## src/rtl/apb2lb_tmo_pkg.sv

```systemverilog
// Shared types and helpers for the APB-to-local-bus bridge with response timeout.
package apb2lb_pkg;

    // Bridge FSM: accept a setup phase, strobe the local bus, wait, then complete.
    typedef enum logic [1:0] {
        ST_IDLE = 2'd0,
        ST_WR   = 2'd1,
        ST_RD   = 2'd2,
        ST_DONE = 2'd3
    } apb2lb_state_e;

    // True when a byte address is aligned to a data word of strb_w bytes.
    // strb_w is a power of two (1, 2, 4 or 8), so the low log2(strb_w) bits
    // must all be zero.
    function automatic logic lb_aligned(input logic [63:0] addr, input int unsigned strb_w);
        logic [63:0] mask;
        mask = 64'(strb_w) - 64'd1;
        return (addr & mask) == 64'd0;
    endfunction

endpackage

```

## src/rtl/apb2lb_tmo_if.sv

```systemverilog
// Bus bundles for the bridge: the APB side (bridge is the slave) and the
// local-bus side toward the register map (bridge is the master).
//
// Handshake rules:
//   APB:  a transfer starts with a setup cycle (psel=1, penable=0), followed by
//         access cycles (psel=1, penable=1) until pready=1 for exactly one cycle.
//         prdata and pslverr are meaningful only in the pready cycle.
//   LB:   wen/ren are one-cycle strobes carrying waddr/wdata/wstrb or raddr.
//         The slave answers with wready (write) or rvalid+rdata (read) in the
//         strobe cycle or any later cycle; the address/data stay stable until
//         the answer arrives or the bridge gives up. Answers arriving while no
//         access is outstanding are ignored.

interface apb2lb_apb_if #(
    parameter int unsigned ADDR_W = 16,
    parameter int unsigned DATA_W = 32,
    parameter int unsigned STRB_W = DATA_W / 8
);
    logic              psel;
    logic              penable;
    logic              pwrite;
    logic [ADDR_W-1:0] paddr;
    logic [DATA_W-1:0] pwdata;
    logic [STRB_W-1:0] pstrb;
    logic [DATA_W-1:0] prdata;
    logic              pready;
    logic              pslverr;

    modport master (
        output psel, penable, pwrite, paddr, pwdata, pstrb,
        input  prdata, pready, pslverr
    );

    modport slave (
        input  psel, penable, pwrite, paddr, pwdata, pstrb,
        output prdata, pready, pslverr
    );
endinterface

interface apb2lb_lb_if #(
    parameter int unsigned ADDR_W = 16,
    parameter int unsigned DATA_W = 32,
    parameter int unsigned STRB_W = DATA_W / 8
);
    logic [ADDR_W-1:0] waddr;
    logic [ADDR_W-1:0] raddr;
    logic [DATA_W-1:0] wdata;
    logic [STRB_W-1:0] wstrb;
    logic              wen;
    logic              ren;
    logic              wready;
    logic              rvalid;
    logic [DATA_W-1:0] rdata;

    modport master (
        output waddr, raddr, wdata, wstrb, wen, ren,
        input  wready, rvalid, rdata
    );

    modport slave (
        input  waddr, raddr, wdata, wstrb, wen, ren,
        output wready, rvalid, rdata
    );
endinterface

```

## src/rtl/apb2lb_tmo_lb_timeout.sv

```systemverilog
// Saturating wait counter for an outstanding local-bus access.
// expired is raised while enabled once the count has reached TIMEOUT.
// TIMEOUT = 0 means wait forever: no counter is built.
module lb_timeout #(
    parameter int unsigned TIMEOUT = 255
) (
    input  logic clk,
    input  logic rst,
    input  logic clear,
    input  logic enable,
    output logic expired
);

    if (TIMEOUT == 0) begin : g_off
        logic unused_tie;
        assign unused_tie = ^{clk, rst, clear, enable};
        assign expired    = 1'b0;
    end else begin : g_cnt
        localparam int unsigned CW = $clog2(TIMEOUT + 1);
        localparam logic [CW-1:0] LIMIT = CW'(TIMEOUT);

        logic [CW-1:0] cnt_q;
        logic [CW-1:0] cnt_d;

        // Next count: clear wins, otherwise count up and hold at the limit.
        always_comb begin
            cnt_d = cnt_q;
            if (clear) begin
                cnt_d = '0;
            end else if (enable && (cnt_q != LIMIT)) begin
                cnt_d = cnt_q + CW'(1);
            end
        end

        // Count register.
        always_ff @(posedge clk or posedge rst) begin
            if (rst) begin
                cnt_q <= '0;
            end else begin
                cnt_q <= cnt_d;
            end
        end

        assign expired = enable && (cnt_q == LIMIT);
    end

endmodule

```

## src/rtl/apb2lb_tmo.sv

```systemverilog
// APB-to-local-bus bridge with misalignment rejection and a bounded wait on
// the local-bus response. A stuck slave ends the APB transfer with pslverr.
module apb2lb_tmo
    import apb2lb_pkg::*;
#(
    parameter int unsigned ADDR_W  = 16,
    parameter int unsigned DATA_W  = 32,
    parameter int unsigned STRB_W  = DATA_W / 8,
    parameter int unsigned TIMEOUT = 255
) (
    input  logic          clk,
    input  logic          rst,
    apb2lb_apb_if.slave   apb,
    apb2lb_lb_if.master   lb,
    output logic          tmo,
    output apb2lb_state_e state_o
);

    apb2lb_state_e     state_q,   state_d;
    logic [ADDR_W-1:0] addr_q,    addr_d;
    logic [DATA_W-1:0] wdata_q,   wdata_d;
    logic [STRB_W-1:0] strb_q,    strb_d;
    logic              strobe_q,  strobe_d;
    logic [DATA_W-1:0] prdata_q,  prdata_d;
    logic              pslverr_q, pslverr_d;
    logic              tmo_q,     tmo_d;

    logic in_access;
    logic expired;

    assign in_access = (state_q == ST_WR) || (state_q == ST_RD);

    // The wait counter runs only while a strobe is outstanding and restarts
    // from zero on every entry to WR/RD.
    lb_timeout #(
        .TIMEOUT (TIMEOUT)
    ) u_timeout (
        .clk     (clk),
        .rst     (rst),
        .clear   (!in_access),
        .enable  (in_access),
        .expired (expired)
    );

    // Next-state and next-data logic of the bridge FSM.
    always_comb begin
        state_d   = state_q;
        addr_d    = addr_q;
        wdata_d   = wdata_q;
        strb_d    = strb_q;
        strobe_d  = 1'b0;
        prdata_d  = prdata_q;
        pslverr_d = pslverr_q;
        tmo_d     = 1'b0;

        case (state_q)
            ST_IDLE: begin
                if (apb.psel && !apb.penable) begin
                    addr_d    = apb.paddr;
                    wdata_d   = apb.pwdata;
                    strb_d    = apb.pstrb;
                    prdata_d  = '0;
                    pslverr_d = 1'b0;
                    if (!lb_aligned(64'(apb.paddr), STRB_W)) begin
                        // Rejected before any local-bus strobe.
                        state_d   = ST_DONE;
                        pslverr_d = 1'b1;
                    end else begin
                        state_d  = apb.pwrite ? ST_WR : ST_RD;
                        strobe_d = 1'b1;
                    end
                end
            end
            ST_WR: begin
                // A response in the same cycle the count expires still wins.
                if (lb.wready) begin
                    state_d   = ST_DONE;
                    prdata_d  = '0;
                    pslverr_d = 1'b0;
                end else if (expired) begin
                    state_d   = ST_DONE;
                    prdata_d  = '0;
                    pslverr_d = 1'b1;
                    tmo_d     = 1'b1;
                end
            end
            ST_RD: begin
                if (lb.rvalid) begin
                    state_d   = ST_DONE;
                    prdata_d  = lb.rdata;
                    pslverr_d = 1'b0;
                end else if (expired) begin
                    state_d   = ST_DONE;
                    prdata_d  = '0;
                    pslverr_d = 1'b1;
                    tmo_d     = 1'b1;
                end
            end
            ST_DONE: begin
                state_d = ST_IDLE;
            end
            default: begin
                state_d = ST_IDLE;
            end
        endcase
    end

    // State and data registers; reset aborts any transfer without a pready.
    always_ff @(posedge clk or posedge rst) begin
        if (rst) begin
            state_q   <= ST_IDLE;
            addr_q    <= '0;
            wdata_q   <= '0;
            strb_q    <= '0;
            strobe_q  <= 1'b0;
            prdata_q  <= '0;
            pslverr_q <= 1'b0;
            tmo_q     <= 1'b0;
        end else begin
            state_q   <= state_d;
            addr_q    <= addr_d;
            wdata_q   <= wdata_d;
            strb_q    <= strb_d;
            strobe_q  <= strobe_d;
            prdata_q  <= prdata_d;
            pslverr_q <= pslverr_d;
            tmo_q     <= tmo_d;
        end
    end

    assign lb.waddr    = addr_q;
    assign lb.raddr    = addr_q;
    assign lb.wdata    = wdata_q;
    assign lb.wstrb    = strb_q;
    assign lb.wen      = (state_q == ST_WR) && strobe_q;
    assign lb.ren      = (state_q == ST_RD) && strobe_q;

    assign apb.pready  = (state_q == ST_DONE);
    assign apb.pslverr = pslverr_q && (state_q == ST_DONE);
    assign apb.prdata  = prdata_q;

    assign tmo         = tmo_q;
    assign state_o     = state_q;

endmodule

```

## src/flat_wrapper.sv

```systemverilog
// flat-port wrapper written by rule: the top's interface ports become plain ports
module apb2lb_tmo_flat import apb2lb_pkg::*;
#(
    parameter int unsigned ADDR_W  = 16,
    parameter int unsigned DATA_W  = 32,
    parameter int unsigned STRB_W  = DATA_W / 8,
    parameter int unsigned TIMEOUT = 255
)
  (clk, rst, tmo, state_o, apb_psel, apb_penable, apb_pwrite, apb_paddr, apb_pwdata, apb_pstrb, apb_prdata, apb_pready, apb_pslverr, lb_waddr, lb_raddr, lb_wdata, lb_wstrb, lb_wen, lb_ren, lb_wready, lb_rvalid, lb_rdata);
  apb2lb_apb_if #(.ADDR_W(ADDR_W), .DATA_W(DATA_W), .STRB_W(STRB_W)) apb_i ();
  apb2lb_lb_if #(.ADDR_W(ADDR_W), .DATA_W(DATA_W), .STRB_W(STRB_W)) lb_i ();
  input  logic clk;
  input  logic rst;
  output logic tmo;
  output apb2lb_state_e state_o;
  input wire logic [$bits(apb_i.psel)-1:0] apb_psel;
  input wire logic [$bits(apb_i.penable)-1:0] apb_penable;
  input wire logic [$bits(apb_i.pwrite)-1:0] apb_pwrite;
  input wire logic [$bits(apb_i.paddr)-1:0] apb_paddr;
  input wire logic [$bits(apb_i.pwdata)-1:0] apb_pwdata;
  input wire logic [$bits(apb_i.pstrb)-1:0] apb_pstrb;
  output wire logic [$bits(apb_i.prdata)-1:0] apb_prdata;
  output wire logic [$bits(apb_i.pready)-1:0] apb_pready;
  output wire logic [$bits(apb_i.pslverr)-1:0] apb_pslverr;
  output wire logic [$bits(lb_i.waddr)-1:0] lb_waddr;
  output wire logic [$bits(lb_i.raddr)-1:0] lb_raddr;
  output wire logic [$bits(lb_i.wdata)-1:0] lb_wdata;
  output wire logic [$bits(lb_i.wstrb)-1:0] lb_wstrb;
  output wire logic [$bits(lb_i.wen)-1:0] lb_wen;
  output wire logic [$bits(lb_i.ren)-1:0] lb_ren;
  input wire logic [$bits(lb_i.wready)-1:0] lb_wready;
  input wire logic [$bits(lb_i.rvalid)-1:0] lb_rvalid;
  input wire logic [$bits(lb_i.rdata)-1:0] lb_rdata;
  assign apb_i.psel = apb_psel;
  assign apb_i.penable = apb_penable;
  assign apb_i.pwrite = apb_pwrite;
  assign apb_i.paddr = apb_paddr;
  assign apb_i.pwdata = apb_pwdata;
  assign apb_i.pstrb = apb_pstrb;
  assign apb_prdata = apb_i.prdata;
  assign apb_pready = apb_i.pready;
  assign apb_pslverr = apb_i.pslverr;
  assign lb_waddr = lb_i.waddr;
  assign lb_raddr = lb_i.raddr;
  assign lb_wdata = lb_i.wdata;
  assign lb_wstrb = lb_i.wstrb;
  assign lb_wen = lb_i.wen;
  assign lb_ren = lb_i.ren;
  assign lb_i.wready = lb_wready;
  assign lb_i.rvalid = lb_rvalid;
  assign lb_i.rdata = lb_rdata;
  apb2lb_tmo #(.ADDR_W(ADDR_W), .DATA_W(DATA_W), .STRB_W(STRB_W), .TIMEOUT(TIMEOUT)) u_core (.clk(clk), .rst(rst), .apb(apb_i), .lb(lb_i), .tmo(tmo), .state_o(state_o));
endmodule
```

## config.mk

```make
export PLATFORM = ihp-sg13g2
export DESIGN_NAME = apb2lb_tmo_flat
export DESIGN_NICKNAME = d
export VERILOG_FILES = /design/src/rtl/apb2lb_tmo_pkg.sv /design/src/rtl/apb2lb_tmo_if.sv /design/src/rtl/apb2lb_tmo_lb_timeout.sv /design/src/rtl/apb2lb_tmo.sv /design/src/flat_wrapper.sv
export SDC_FILE = /design/constraint.sdc
export NUM_CORES = 1
export LEC_CHECK = 0
export BUFFER_PORTS_ARGS = -buffer_cell sg13g2_buf_2
export CAP_MARGIN = 20
export CORE_MARGIN = 17
export CORE_UTILIZATION = 44
export CTS_CLUSTER_SIZE = 6
export DETAILED_ROUTE_END_ITERATION = 8
export GPL_ROUTABILITY_DRIVEN = 0
export PLACE_DENSITY = 0.78
export SLEW_MARGIN = 20
export SYNTH_ARGS = -nofsm -noshare
export SYNTH_HDL_FRONTEND = slang
export SYNTH_SLANG_ARGS = --single-unit
```

## constraint.sdc

```tcl
create_clock -name clk -period 2.7 [get_ports clk]
set_input_delay 0.675 -clock clk [delete_from_list [all_inputs] [get_ports clk]]
set_output_delay 0.675 -clock clk [all_outputs]
set_load 0.1 [all_outputs]
```

# Yosys cells after proc, flatten, opt, wreduce, memory -nomap -nowiden

Cells that the tools add are included.

Register bits: 97
Input bits: 91
Word-level logic and storage cells: 57

$add $sub $neg: 1
Eq/ne operators: 7
Mux-type cells: 27
Reductions and logical operators: 13

Operators with widths:

| cell                                                  | number |
|---|---|
| 2-to-1 mux 32 bit                                     | 4 |
| one-hot mux 32 bit (3 select lines)                   | 1 |
| logical NOT 64 bit                                    | 1 |
| 2-to-1 mux 8 bit                                      | 2 |
| 2-to-1 mux 2 bit                                      | 6 |
| 2-to-1 mux 1 bit                                      | 11 |
| adder 8 x 1 -> 8 bit, second input constant           | 1 |
| == test 8 bit, second input constant                  | 1 |
| inequality test 8 bit, second input constant          | 1 |
| one-hot mux 2 bit (4 select lines)                    | 1 |
| logical AND 1 bit                                     | 6 |
| == test 2 bit, second input constant                  | 2 |
| AND reduction 2 bit                                   | 2 |
| one-hot mux 1 bit (3 select lines)                    | 1 |
| nonzero test 3 bit                                    | 1 |
| == test 2 x 1 -> 1 bit, second input constant         | 1 |
| logical NOT 2 bit                                     | 1 |
| inequality test 2 x 1 -> 1 bit, second input constant | 1 |
| inequality test 2 bit, second input constant          | 1 |
| one-hot mux 1 bit (2 select lines)                    | 1 |
| logical NOT 1 bit                                     | 1 |
| logical OR 1 bit                                      | 1 |

# Depth between registers and ports, before layout

Gate-level depths: netlist (run 1).

Word-level depth: 6
Gate-level depth with buffers: 6
Gate-level depth less buffers: 4

# Hierarchy

Synthesis (run 1) repeated with hierarchy kept, for this count alone.

Cell total of the unflattened synthesis: 317
Area, all modules: 7584.1 um2

By module, submodules not included:

| module     | instances | cells an instance | area each (um2) | seq. area each (um2) |
|---|---|---|---|---|
| apb2lb_tmo | 1         | 276               | 6872.9          | 4360.0 |
| lb_timeout | 1         | 41                | 711.2           | 391.9 |

# Least setup slack after synthesis (run 1)

No wires, ideal clock.

Path type: register to output
Start point: reg u_core.state_q[1], in the netlist u_core.state_o[1]
End point: out apb_pslverr
Arrival time: 1.430 ns
Required time: 2.025 ns
Setup slack: 0.595 ns
Cell stages (with the launch flop): 3
Buffers on the path: 0
Path through: dfrbpq_1 > and2_1 > and2_1

Word-level cells in the longest chain between the ends: 2

RTL lines:

| element                  | RTL line           | RTL |
|---|---|---|
| start: declaration       | apb2lb_tmo.sv:19   | `apb2lb_state_e state_q, state_d;` |
| start signal: assignment | apb2lb_tmo.sv:120  | `state_q <= state_d;` |
| == test 2 bit            | --                 |  |
| via apb_pready           | flat_wrapper.sv:23 | `output wire logic [$bits(apb_i.pready)-1:0] apb_pready;` |
| logical AND 1 bit        | apb2lb_tmo.sv:139  | `assign apb.pslverr = pslverr_q && (state_q == ST_DONE);` |
| end: declaration         | flat_wrapper.sv:24 | `output wire logic [$bits(apb_i.pslverr)-1:0] apb_pslverr;` |

The timed path passes the listed nets, and every way through them passes these cells.

# Final worst setup path (run 1)

Start point: reg u_core.state_q[1], in the netlist u_core.state_o[1]
End point: out lb_ren

Word-level cells in the longest chain between the ends: 2

RTL lines:

| element           | RTL line           | RTL |
|---|---|---|
| == test 2 bit     | apb2lb_tmo.sv:136  | `assign lb.ren = (state_q == ST_RD) && strobe_q;` |
| logical AND 1 bit | apb2lb_tmo.sv:136  |  |
| end: declaration  | flat_wrapper.sv:30 | `output wire logic [$bits(lb_i.ren)-1:0] lb_ren;` |

No other way between the ends.

==> results of run 1 <==
-- through the flow --
stage / setup WS (ns) / cells / area [um2] / hold slack [ns] / total power [uW]
after floorplan: 0.146 / 314 / 7460 / 0.293 / 6370
after global placement: 0.840 / 521 / 9100 / 0.298 / 7020
after detailed placement: 0.761 / 521 / 9100 / 0.301 / 7060
after CTS: 0.884 / 553 / 9580 / 0.313 / 7890
after global routing: 0.801 / 553 / 9580 / 0.324 / 8100
final: 0.908 / 553 / 9580 / 0.311 / 7840
-- critical path: stages, from the launching register on --
cell and delay [ns]:
dfrbpq_1 0.26, nor2b_2 0.19, and2_1 0.12, buf_2 0.21
-- cell families after synthesis --
logic type      synth area share (%)
buf+inv                         6.44
compound gates                  7.76
simple gates                    9.46
flops                           63.7
mux                             12.6
-- where the power goes --
part           internal [uW]  switching, uW
sequential              2840            252
clock                    464            360
combinational            830           3090
-- cells in the mapped netlist (all sizes together) --
master | n | area share (%)
dfrbpq | 97 | 64
mux2 | 52 | 13
and2 | 38 | 4.6
a21o | 33 | 5.6
buf | 30 | 5.9
nor2 | 15 | 1.5
inv | 8 | 0.58
a21oi | 7 | 0.85
nor3 | 6 | 0.83
o21ai | 5 | 0.61
nand2b | 4 | 0.49
nand2 | 3 | 0.34
nand3 | 3 | 0.36
nand4 | 3 | 0.44
nor2b | 3 | 0.46
a221oi | 2 | 0.39
a22oi | 2 | 0.29
nor4 | 2 | 0.29
and3 | 1 | 0.17
-- cell usage in the layout (no fill, tap or decap) --
master      n
nand4_1     3
nor3_2      1
nand3_1     3
a221oi_1    2
nor4_1      2
a21o_1     33
buf_8      16
nand2_1     2
nor2_1     15
and2_1     38
mux2_1     52
inv_1      23
buf_4       1
buf_2     199
nor2b_2     2
o21ai_1     5
nor3_1      5
nand2_2     1
and3_1      1
nor2b_1     1
a22oi_1     2
nand2b_1    4
buf_1      38
dfrbpq_1   97
a21oi_1     7
-- flip-flops by register name, indices dropped and copies added (netlist names), 2 cells and up --
name / count
u_core.lb.raddr: 16
u_core.lb.wdata: 32
u_core.state_o: 2
u_core.lb.wstrb: 4
u_core.apb.prdata: 32
u_core.u_timeout.g_cnt.cnt_q: 8
-- worst max-delay path by stage --
| stage | end | depth (start not counted) | slack [ns] |
|---|---|---|---|
| 4_1_cts | lb_ren | 3 | 0.88 |
| 6_report | lb_ren | 3 | 0.91 |
| 3_3_place_gp | u_core.lb.raddr[11]$_DFFE_PP0P_ | 6 | 0.84 |
| 2_1_floorplan | u_core.apb.prdata[0]$_DFFE_PP0P_ | 1 | 0.15 |
| 3_5_place_dp | u_core.lb.raddr[4]$_DFFE_PP0P_ | 6 | 0.76 |
| 5_1_grt | lb_ren | 3 | 0.80 |
-- routing by layer --
metal   wire, um  GRT usage (%)  vias up  part of all wire, %
Metal1         -              -     1607                    -
Metal2      8340           18.9     1330                   52
Metal3      7710           13.4       17                   48
Metal4        70              0        0                 0.43
Metal5         0              0        -                    0
-- cell type report --
type | instances | area [um2]
clock inverters | 15 | 81.6
multi-input cells | 179 | 2230
inverters | 8 | 43.5
repair buffers | 237 | 2080
clock buffers | 17 | 392
fillers | 831 | 6590
flip-flops and latches | 97 | 4750
==> out/results.tsv, run 1 <==
stage	metric	value	unit
die	dieArea	27000	um2
global_routing	grtUsageTotal	7.93	%
clock_tree	clk_latency	0.33	ns
synthesis	synth_area	7460	um2
die	io_pins	198	
synthesis	ys_seq_area_share	63.7	%
power	p_leak	0.480	uW
job	cap_viol_max_count	0	
setup_path	r2r_end	u_core.lb.raddr[9]$_DFFE_PP0P_	
clock_tree	cts_setup_buffers	0	
synthesis	syn-num-nets	405	
sta	layout_min_cycle_time	1.79	ns
drt	drc	0	
setup_path	r2r_cells	5	
drt	ant_nets	0	
drt	drtIter0Drc	150	
sta	tns	0	ns
die	die_w	164	um
die	core-area	16200	um2
setup_path	crit_path_start	u_core.state_o[1]$_DFFE_PP0P_	
setup_path	critPathCaptureType	primary output	
sta	setup_violations	0	
die	start_util	46.2	%
clock_tree	cts_hold_buf	0	
global_routing	grt_first_pass_wirelength	23.8	mm
global_routing	grt_max_degree	17	
finish	antenna_cells	0	
worst_hold_path	min_path_type	reg2reg	
worst_hold_path	hold_path_depth	1	
global_routing	grt-ovfl-total	0	
sta	rsz0062_at_grt	no	
setup_path	rrSetupSlack	1.29	ns
global_routing	grt_pass1_vias	3268	
synthesis	ys_warn_count	1	
clock_tree	root_buffer	buf_4	
sta	slew_headroom	87.8	%
power	power.density	819	nW/um2
status	status	complete, but fails checks	
setup_path	required	2.03	ns
setup_path	cp-start-kind	flop	
setup_path	crit_fanout	8	
drt	drt_pre_antenna_iters	4	
worst_hold_path	holdPathEnd	u_core.apb.prdata[12]$_DFFE_PP0P_	
drt	wl	16.1	mm
drt	num_vias	2954	
setup_path	rr_startpoint	u_core.state_o[0]$_DFFE_PP0P_	
sta	finalMaxSlewViolations	0	
sta	post-route-period-util	66.4	%
sta	drv_fanout	1	
drt	wire_per_inst	29.2	um
clock_tree	cts.path.max_buffers	2	
clock_tree	cts_resized	0	
sta	worst_pin_slew	0.305	ns
finish	area_growth	28.4	%
placement	post-dp-hpwl	13.1	mm
clock_tree	htree_num_levels	4	
synthesis	ys_ff_latch	97	
clock_tree	clock-sinks	97	
die	num_rows	33	
status	violations	fanout limit	
die	num_tap_cells	0	
placement	port_buffers	197	
sta	finClkSkew	0.00399	ns
power	ir_worst_vdd	6.62	mV
drt	vias_per_cell	5.34	
clock_tree	cts_made_buffers	17	
setup_path	critPathKind	reg2out	
worst_hold_path	worstHoldStart	u_core.apb.prdata[12]$_DFFE_PP0P_	
synthesis	syn_inst	314	
clock_tree	cts_tree	done	
finish	utilization	59.2	%
sta	fmax	0.558	GHz
finish	final_nets	631	
global_routing	antenna_found_initial	0	
die	die_height	164	um
synthesis	postSynthAreaPerCell	23.8	um2
finish	layout-drive-gt1-share	39.8	%
sta	hold_viol_final	0	
clock_tree	path_clk_slew	0.04	ns
synthesis	synth_cell_types	24	
setup_path	critPathArrivalTime	1.12	ns
(Power assumes the default switching activity.)
==> run 2: changes to the inputs <==
--- a/config.mk
+++ b/config.mk
@@ -5,14 +5,15 @@
 export SDC_FILE = /design/constraint.sdc
 export NUM_CORES = 1
 export LEC_CHECK = 0
+export ABC_AREA = 1
 export BUFFER_PORTS_ARGS = -buffer_cell sg13g2_buf_2
 export CAP_MARGIN = 20
 export CORE_MARGIN = 17
-export CORE_UTILIZATION = 44
+export CORE_UTILIZATION = 43
 export CTS_CLUSTER_SIZE = 6
 export DETAILED_ROUTE_END_ITERATION = 8
 export GPL_ROUTABILITY_DRIVEN = 0
-export PLACE_DENSITY = 0.78
+export PLACE_DENSITY = 0.77
 export SLEW_MARGIN = 20
 export SYNTH_ARGS = -nofsm -noshare
 export SYNTH_HDL_FRONTEND = slang
==> constraint.sdc (replaced) <==
create_clock -name clk -period 1.5 [get_ports clk]
set_input_delay 0.375 -clock clk [delete_from_list [all_inputs] [get_ports clk]]
set_output_delay 0.375 -clock clk [all_outputs]
set_load 0.1 [all_outputs]
==> run 2 against run 1 <==
  * The flow still finishes with violations (fanout limit)
  * Synthesized area shrank 2.8%
  * Sequential power rose by 77%
  * Synthesized cell count is 11% higher
  * Clock skew about the same
  * Clock power rose by 81%
  * Critical path depth increased by 2
  * Core utilization increased by 0.30 points
  * Flip-flop and latch count unchanged
  * First-iteration DRC count decreased by 11%
  * Global-route usage about the same
  * Largest cell class unchanged
==> out/results.tsv, run 2 <==
stage	metric	value	unit	change
clock_tree	clk_latency	0.33	ns	about the same
clock_tree	path_clk_slew	0.04	ns	about the same
power	intPower	7290	uW	was 4140 uW
sta	rsz0062_at_grt	no		unchanged
clock_tree	cts_tree	done		unchanged
finish	layout_common_cells	201 x buf_2, 95 x dfrbpq_1, 63 x inv_1		was 199 x buf_2, 97 x dfrbpq_1, 52 x mux2_1
synthesis	synth.area.mux_share	12.5	%	was 12.6%
sta	worst_pin_slew	0.241	ns	was 0.305 ns
finish	area_growth	32.7	%	was 28.4%
setup_path	rr_startpoint	u_core.u_timeout.g_cnt.cnt_q[0]$_DFFE_PP0P_		was u_core.state_o[0]$_DFFE_PP0P_
placement	port_buffers	197		unchanged
setup_path	critPathArrivalTime	1.01	ns	was 1.12 ns
die	num_tap_cells	0		unchanged
synthesis	synth_comb_area_leader	multiplexers		unchanged
synthesis	synth_top_area_cell	dfrbpq_1		unchanged
global_routing	grt-ovfl-total	0		unchanged
drt	num_vias	3069		was 2,954
power	p_leak	0.480	uW	about the same
global_routing	grtUsageTotal	7.90	%	was 7.93%
setup_path	r2r_cells	8		was 5
finish	utilization	59.6	%	was 59.2%
power	p_sw_share	47.6	%	was 47.2%
job	cap_viol_max_count	0		unchanged
synthesis	netlist_top_cells_count	97 x dfrbpq_1, 50 x mux2_1, 49 x inv_1, 46 x nand2_1, 42 x o21ai_1		was 97 x dfrbpq_1, 52 x mux2_1, 38 x and2_1, 33 x a21o_1, 16 x buf_1
die	io_pins	198		unchanged
setup_path	r2r_end	u_core.apb.prdata[2]$_DFFE_PP0P_		was u_core.lb.raddr[9]$_DFFE_PP0P_
setup_path	cp-start-kind	flop		unchanged
synthesis	netlist_top_cells_area	dfrbpq_1 66%, mux2_1 13%, o21ai_1 5.3%, nand2_1 4.6%, inv_1 3.7%		was dfrbpq_1 64%, mux2_1 13%, a21o_1 5.6%, and2_1 4.6%, buf_8 4.1%
global_routing	grt_max_degree	17		unchanged
sta	tns	0	ns	unchanged
sta	finClkSkew	0.00428	ns	was 0.00399 ns
clock_tree	cts_made_buffers	17		unchanged
drt	wl	16.0	mm	was 16.1 mm
sta	drv_fanout	1		unchanged
worst_hold_path	hold_path_depth	2		was 1
worst_hold_path	holdPathEnd	u_core.strobe_q$_DFF_PP0_		was u_core.apb.prdata[12]$_DFFE_PP0P_
synthesis	synth_cell_types	20		was 24
clock_tree	htree_num_levels	4		unchanged
drt	drtIter0Drc	134		was 150
finish	antenna_cells	0		unchanged
status	status	complete, but fails checks		unchanged
power	ir_worst_vdd	13.6	mV	was 6.62 mV
sta	setup_violations	0		unchanged
synthesis	postSynthAreaPerCell	20.8	um2	was 23.8 um2
synthesis	ys_ff_latch	97		unchanged
sta	fmax	0.724	GHz	
synthesis	ys_seq_area_share	65.5	%	was 63.7%
status	violations	fanout limit		unchanged
setup_path	required	1.12	ns	was 2.03 ns
sta	slew_headroom	90.4	%	was 87.8%
die	start_util	44.9	%	was 46.2%
drt	drt_pre_antenna_iters	4		unchanged
sta	post-route-period-util	92.1	%	
power	pwr-share-seq	39.3	%	was 39.5%
setup_path	critPathCaptureType	primary output		unchanged
clock_tree	clock-sinks	97		unchanged
global_routing	antenna_found_initial	0		unchanged
worst_hold_path	worstHoldStart	apb_paddr[1]		was u_core.apb.prdata[12]$_DFFE_PP0P_
sta	finalMaxSlewViolations	0		unchanged
clock_tree	root_buffer	buf_4		unchanged
synthesis	synth_area	7250	um2	was 7460 um2
drt	ant_nets	0		unchanged
drt	vias_per_cell	5.20		was 5.34
setup_path	critPathKind	reg2out		unchanged
synthesis	yosysMostFrequentCell	dfrbpq_1		unchanged
synthesis	synth_top_area_share	65.5	%	was 63.7%
global_routing	grt_pass1_vias	3337		was 3,268
synthesis	synthFlopType	dfrbpq_1		unchanged
die	die_w	164	um	about the same
global_routing	grt_first_pass_wirelength	23.8	mm	about the same
synthesis	yosys.area_share.simple	7.83	%	was 9.46%
power	p_comb_share	50.0	%	about the same
die	dieArea	26900	um2	was 27,000 um2
setup_path	crit_fanout	6		was 8
power	power.density	1450	nW/um2	was 819 nW/um2
synthesis	synth-compound-area-share	5.90	%	was 7.76%
die	die_height	164	um	about the same
worst_hold_path	min_path_type	in2reg		was reg2reg
sta	layout_min_cycle_time	1.38	ns	
setup_path	rrSetupSlack	0.13	ns	was 1.29 ns
synthesis	ys_warn_count	1		unchanged
die	core-area	16200	um2	unchanged
synthesis	synth_xor_area_share	1.00	%	was 0%
power	power.switching	6630	uW	was 3700 uW
synthesis	syn_inst	348		was 314
sta	hold_viol_final	0		unchanged
finish	n_fill_cell	830		was 831
die	num_rows	33		unchanged
power	power_frac_clock	10.7	%	was 10.5%
drt	wire_per_inst	27.1	um	was 29.2 um
finish	final_common_cell	buf_2		unchanged
drt	drc	0		unchanged
placement	post-dp-hpwl	13.0	mm	was 13.1 mm
finish	final_nets	668		was 631
finish	layout-drive-gt1-share	39.7	%	was 39.8%
synthesis	syn-num-nets	439		was 405
clock_tree	cts.path.max_buffers	2		unchanged
[run 2: cells by family (layout without fill, tap and decap cells)]
group | after synthesis | count (layout)
flip-flops | 97 | 97
AND/OR/NAND/NOR | 71 | 71
AO/OA/AOI/OAI | 47 | 47
multiplexers | 50 | 50
XOR/XNOR | 5 | 5
buffers and inverters | 78 | 320
[run 2: routing by layer]
metal,wire length [um],vias up,GRT usage (%),part of all wire [%]
Metal5,0,-,0,0
Metal4,70,0,0,0.44
Metal3,7690,21,13.6,48
Metal2,8240,1391,18.5,51
Metal1,-,1657,-,-
[run 2: critical path: stages, from the launching register on]
cell and delay (ns):
dfrbpq_2 0.22, inv_1 0.07, nor2_2 0.11, inv_1 0.08, nor2_2 0.07, buf_8 0.12
[run 2: how the worst max path moves through the flow]
stage / startpoint / endpoint / slack [ns] / depth (start not counted)
2_1_floorplan: u_core.state_o[1]$_DFFE_PP0P_ / apb_pslverr / 0.05 / 2
3_3_place_gp: apb_psel / u_core.apb.prdata[15]$_DFFE_PP0P_ / 0.16 / 8
3_5_place_dp: apb_psel / u_core.apb.prdata[12]$_DFFE_PP0P_ / 0.11 / 8
4_1_cts: u_core.state_o[1]$_DFFE_PP0P_ / lb_ren / 0.06 / 5
5_1_grt: u_core.state_o[1]$_DFFE_PP0P_ / lb_ren / 0.006 / 5
6_report: u_core.state_o[1]$_DFFE_PP0P_ / lb_ren / 0.12 / 5
[run 2: per-stage QoR]
stage | cell area [um2] | hold WS, ns | total power (uW) | worst slack [ns] | cells
6_report | 9630 | 0.184 | 13900 | 0.119 | 590
3_3_place_gp | 9130 | 0.288 | 12400 | 0.156 | 557
3_5_place_dp | 9140 | 0.288 | 12500 | 0.114 | 558
2_1_floorplan | 7270 | 0.269 | 11200 | 0.0469 | 348
4_1_cts | 9620 | 0.171 | 14000 | 0.0567 | 590
5_1_grt | 9630 | 0.162 | 14400 | 0.00601 | 590
[run 2: cell type report]
| class | instances | area, um2 | area share, % |
|---|---|---|---|
| multi-input combinational | 173 | 1990 | 20.7 |
| sequential | 97 | 4760 | 49.4 |
| clock inverter | 15 | 81.6 | 0.848 |
| timing repair buffer | 238 | 2130 | 22.1 |
| inverter | 50 | 276 | 2.86 |
| clock buffer | 17 | 392 | 4.07 |
[run 2: timing repair]
item / in CTS / in global routing
hold buffers: 0 / 0
resized for setup: 2 / 1
pin swaps: 0 / 0
setup buffers: 0 / 0
cloned: 0 / 0
setup endpoints to repair: 1 / 1
[run 2: power groups by stage]
stage	sequential [uW]	combinational [uW]	clock, uW
CTS	5480	7000	1530
detailed placement	5520	6970	0
floorplan	9130	2030	0
finish	5470	6960	1490
global placement	5480	6940	0
global route	5580	7210	1640
==> run 3: changes to the inputs <==
--- a/config.mk
+++ b/config.mk
@@ -5,15 +5,14 @@
 export SDC_FILE = /design/constraint.sdc
 export NUM_CORES = 1
 export LEC_CHECK = 0
-export ABC_AREA = 1
 export BUFFER_PORTS_ARGS = -buffer_cell sg13g2_buf_2
 export CAP_MARGIN = 20
 export CORE_MARGIN = 17
-export CORE_UTILIZATION = 43
+export CORE_UTILIZATION = 44
 export CTS_CLUSTER_SIZE = 6
 export DETAILED_ROUTE_END_ITERATION = 8
 export GPL_ROUTABILITY_DRIVEN = 0
-export PLACE_DENSITY = 0.77
+export PLACE_DENSITY = 0.78
 export SLEW_MARGIN = 20
 export SYNTH_ARGS = -nofsm -noshare
 export SYNTH_HDL_FRONTEND = slang
==> run 3 against run 2 <==
  * The run still ends with fanout limit unresolved
  * Total power increased by 1.7%
  * Core utilization grew 0.47 points
  * Global-route usage shrank 0.11 points
  * Sequential power up 2%
  * Final cell count shrank 5.3%
  * Die area up 0.40%
  * Critical path type unchanged
  * Critical endpoint unchanged
  * Highest routed layer unchanged
==> out/results.tsv, run 3 (synthesized netlist as in run 1, its figures left out) <==
stage	metric	value	unit	change
power	power	14200	uW	was 13,900 uW
die	die_w	164	um	about the same
job	cap_viol_max_count	0		unchanged
finish	layout_common_cells	204 x buf_2, 95 x dfrbpq_1, 52 x mux2_1		was 201 x buf_2, 95 x dfrbpq_1, 63 x inv_1
drt	wl	15.8	mm	was 16.0 mm
sta	hold_viol_final	0		unchanged
worst_hold_path	min_path_type	in2reg		unchanged
clock_tree	cts.path.max_buffers	2		unchanged
sta	drv_fanout	1		unchanged
finish	n_fill_cell	830		unchanged
placement	port_buffers	197		unchanged
global_routing	grt_pass1_vias	3358		was 3,337
sta	tns	0	ns	unchanged
setup_path	cp-endpoint	lb_ren		unchanged
finish	area_growth	30.1	%	was 32.7%
finish	final-instance-count-excl-fill	559		was 590
global_routing	grt.metal3_usage	13.1	%	was 13.6%
setup_path	cp_cell_sequence	nor2b_2 -> and2_1 -> buf_4		was inv_1 -> nor2_2 -> inv_1 -> nor2_2 -> buf_8
placement	post-dp-hpwl	12.9	mm	was 13.0 mm
drt	wire_per_inst	28.2	um	was 27.1 um
clock_tree	clock-sinks	97		unchanged
placement	dp_cells	527		was 558
finish	final_nets	637		was 668
power	ir_worst_vdd	14.3	mV	was 13.6 mV
finish	antenna_cells	0		unchanged
power	p_leak	0.473	uW	was 0.480 uW
setup_path	r2r_cells	7		was 8
setup_path	cp_slowest_cell	dfrbpq_2		unchanged
drt	drc	0		unchanged
power	power.density	1460	nW/um2	was 1450 nW/um2
global_routing	busiest_layer	Metal2		unchanged
sta	fmax	0.713	GHz	was 0.724 GHz
global_routing	grt_first_pass_wirelength	23.5	mm	was 23.8 mm
clock_tree	root_buffer	buf_4		unchanged
setup_path	r2r_end	u_core.apb.prdata[17]$_DFFE_PP0P_		was u_core.apb.prdata[2]$_DFFE_PP0P_
die	start_util	46.2	%	was 44.9%
finish	layout-drive-gt1-share	42.0	%	was 39.7%
sta	worst_pin_slew	0.239	ns	was 0.241 ns
drt	num_vias	3035		was 3,069
finish	utilization	60.0	%	was 59.6%
sta	slew_headroom	90.5	%	was 90.4%
clock_tree	cts_made_buffers	17		unchanged
status	status	complete, but fails checks		unchanged
global_routing	grtUsageTotal	7.79	%	was 7.90%
setup_path	rr_startpoint	u_core.state_o[1]$_DFFE_PP0P_		was u_core.u_timeout.g_cnt.cnt_q[0]$_DFFE_PP0P_
setup_path	crit_path_start	u_core.state_o[1]$_DFFE_PP0P_		unchanged
global_routing	use_metal2	18.6	%	was 18.5%
clock_tree	htree_num_levels	4		unchanged
setup_path	rrSetupSlack	0.23	ns	was 0.13 ns
drt	drt_pre_antenna_iters	4		unchanged
setup_path	critPathArrivalTime	1.03	ns	was 1.01 ns
finish	final_common_cell	buf_2		unchanged
placement	dpl-instance-area	9220	um2	was 9140 um2
drt	ant_nets	0		unchanged
die	die_height	164	um	about the same
die	dieArea	27000	um2	was 26,900 um2
drt	drtIter0Drc	98		was 134
clock_tree	cts_tree	done		unchanged
sta	finClkSkew	0.00657	ns	was 0.00428 ns
sta	post-route-period-util	93.5	%	was 92.1%
setup_path	critPathMaxStageDelay	0.23	ns	was 0.22 ns
global_routing	antenna_found_initial	0		unchanged
die	core-area	16200	um2	unchanged
clock_tree	path_clk_slew	0.04	ns	about the same
global_routing	grt_max_degree	17		unchanged
die	num_rows	33		unchanged
sta	setup_violations	0		unchanged
status	violations	fanout limit		unchanged
setup_path	critPathKind	reg2out		unchanged
sta	finalMaxSlewViolations	0		unchanged
setup_path	required	1.12	ns	about the same
sta	rsz0062_at_grt	no		unchanged
finish	finish.instance_area	9700	um2	was 9630 um2
global_routing	use_metal4	0	%	unchanged
die	io_pins	198		unchanged
setup_path	cp-start-kind	flop		unchanged
clock_tree	clk_latency	0.34	ns	was 0.33 ns
drt	vias_per_cell	5.43		was 5.20
setup_path	crit_fanout	8		was 6
clock_tree	cts_hold_buf	0		unchanged
setup_path	critPathCaptureType	primary output		unchanged
die	num_tap_cells	0		unchanged
sta	layout_min_cycle_time	1.40	ns	was 1.38 ns
global_routing	grt-ovfl-total	0		unchanged
clock_tree	cts_setup_buffers	0		unchanged
==> run 3: changes by cell type in the layout (fill, tap and decap cells not counted), moves of 4 or more <==
cell / delta
nand2_1: -44
inv_1: -41
o21ai_1: -37
and2_1: +36
a21o_1: +33
nor2_1: +8
nand2b_1: +4
nor3_1: +4
xnor2_1: -4
==> run 3: how the worst min path moves through the flow <==
stage,startpoint,endpoint,slack (ns),depth (start not counted)
finish,apb_paddr[6],u_core.lb.raddr[6]$_DFFE_PP0P_,0.23,2
global placement,u_core.apb.prdata[13]$_DFFE_PP0P_,u_core.apb.prdata[13]$_DFFE_PP0P_,0.30,1
global route,apb_pwdata[15],u_core.lb.wdata[15]$_DFFE_PP0P_,0.19,2
CTS,apb_paddr[4],u_core.lb.raddr[4]$_DFFE_PP0P_,0.21,2
floorplan,u_core.u_timeout.g_cnt.cnt_q[7]$_DFFE_PP0P_,u_core.u_timeout.g_cnt.cnt_q[7]$_DFFE_PP0P_,0.29,2
detailed placement,u_core.apb.prdata[12]$_DFFE_PP0P_,u_core.apb.prdata[12]$_DFFE_PP0P_,0.30,1
==> run 3: where the power goes <==
group | switching [uW] | internal, uW
Clock | 660 | 835
Combinational | 5550 | 1530
Sequential | 451 | 5120
==> run 3: stage by stage <==
stage | setup slack (ns) | hold slack [ns]
global placement | 0.191 | 0.298
global route | 0.0346 | 0.187
floorplan | 0.0693 | 0.293
CTS | 0.0407 | 0.208
finish | 0.0975 | 0.229
detailed placement | 0.178 | 0.301
==> run 3: per-layer routing <==
metal / routed length, um / share of wire, % / vias up
Metal4: 116 / 0.74 / 0
Metal3: 7490 / 48 / 21
Metal1: - / - / 1617
Metal5: 0 / 0 / -
Metal2: 8150 / 52 / 1397
==> run 3: cell type report <==
class	count	area, um2	area share (%)
Inverter	8	45.4	0.467
Timing Repair Buffer	243	2200	22.6
Clock buffer	17	392	4.04
Multi-Input combinational cell	179	2230	23.0
Sequential cell	97	4760	49.0
Clock inverter	15	81.6	0.841
==> run 3: critical path, delay by kind of cell (launching register included) <==
kind,cells,cell delay (ns)
simple gates,2,0.30
buf+inv,1,0.16
flops,1,0.23
==> run 3: repair_timing <==
action / in CTS / in global routing
hold endpoints to repair: 0 / 0
setup endpoints to repair: 0 / 2
gates resized for setup: 0 / 2
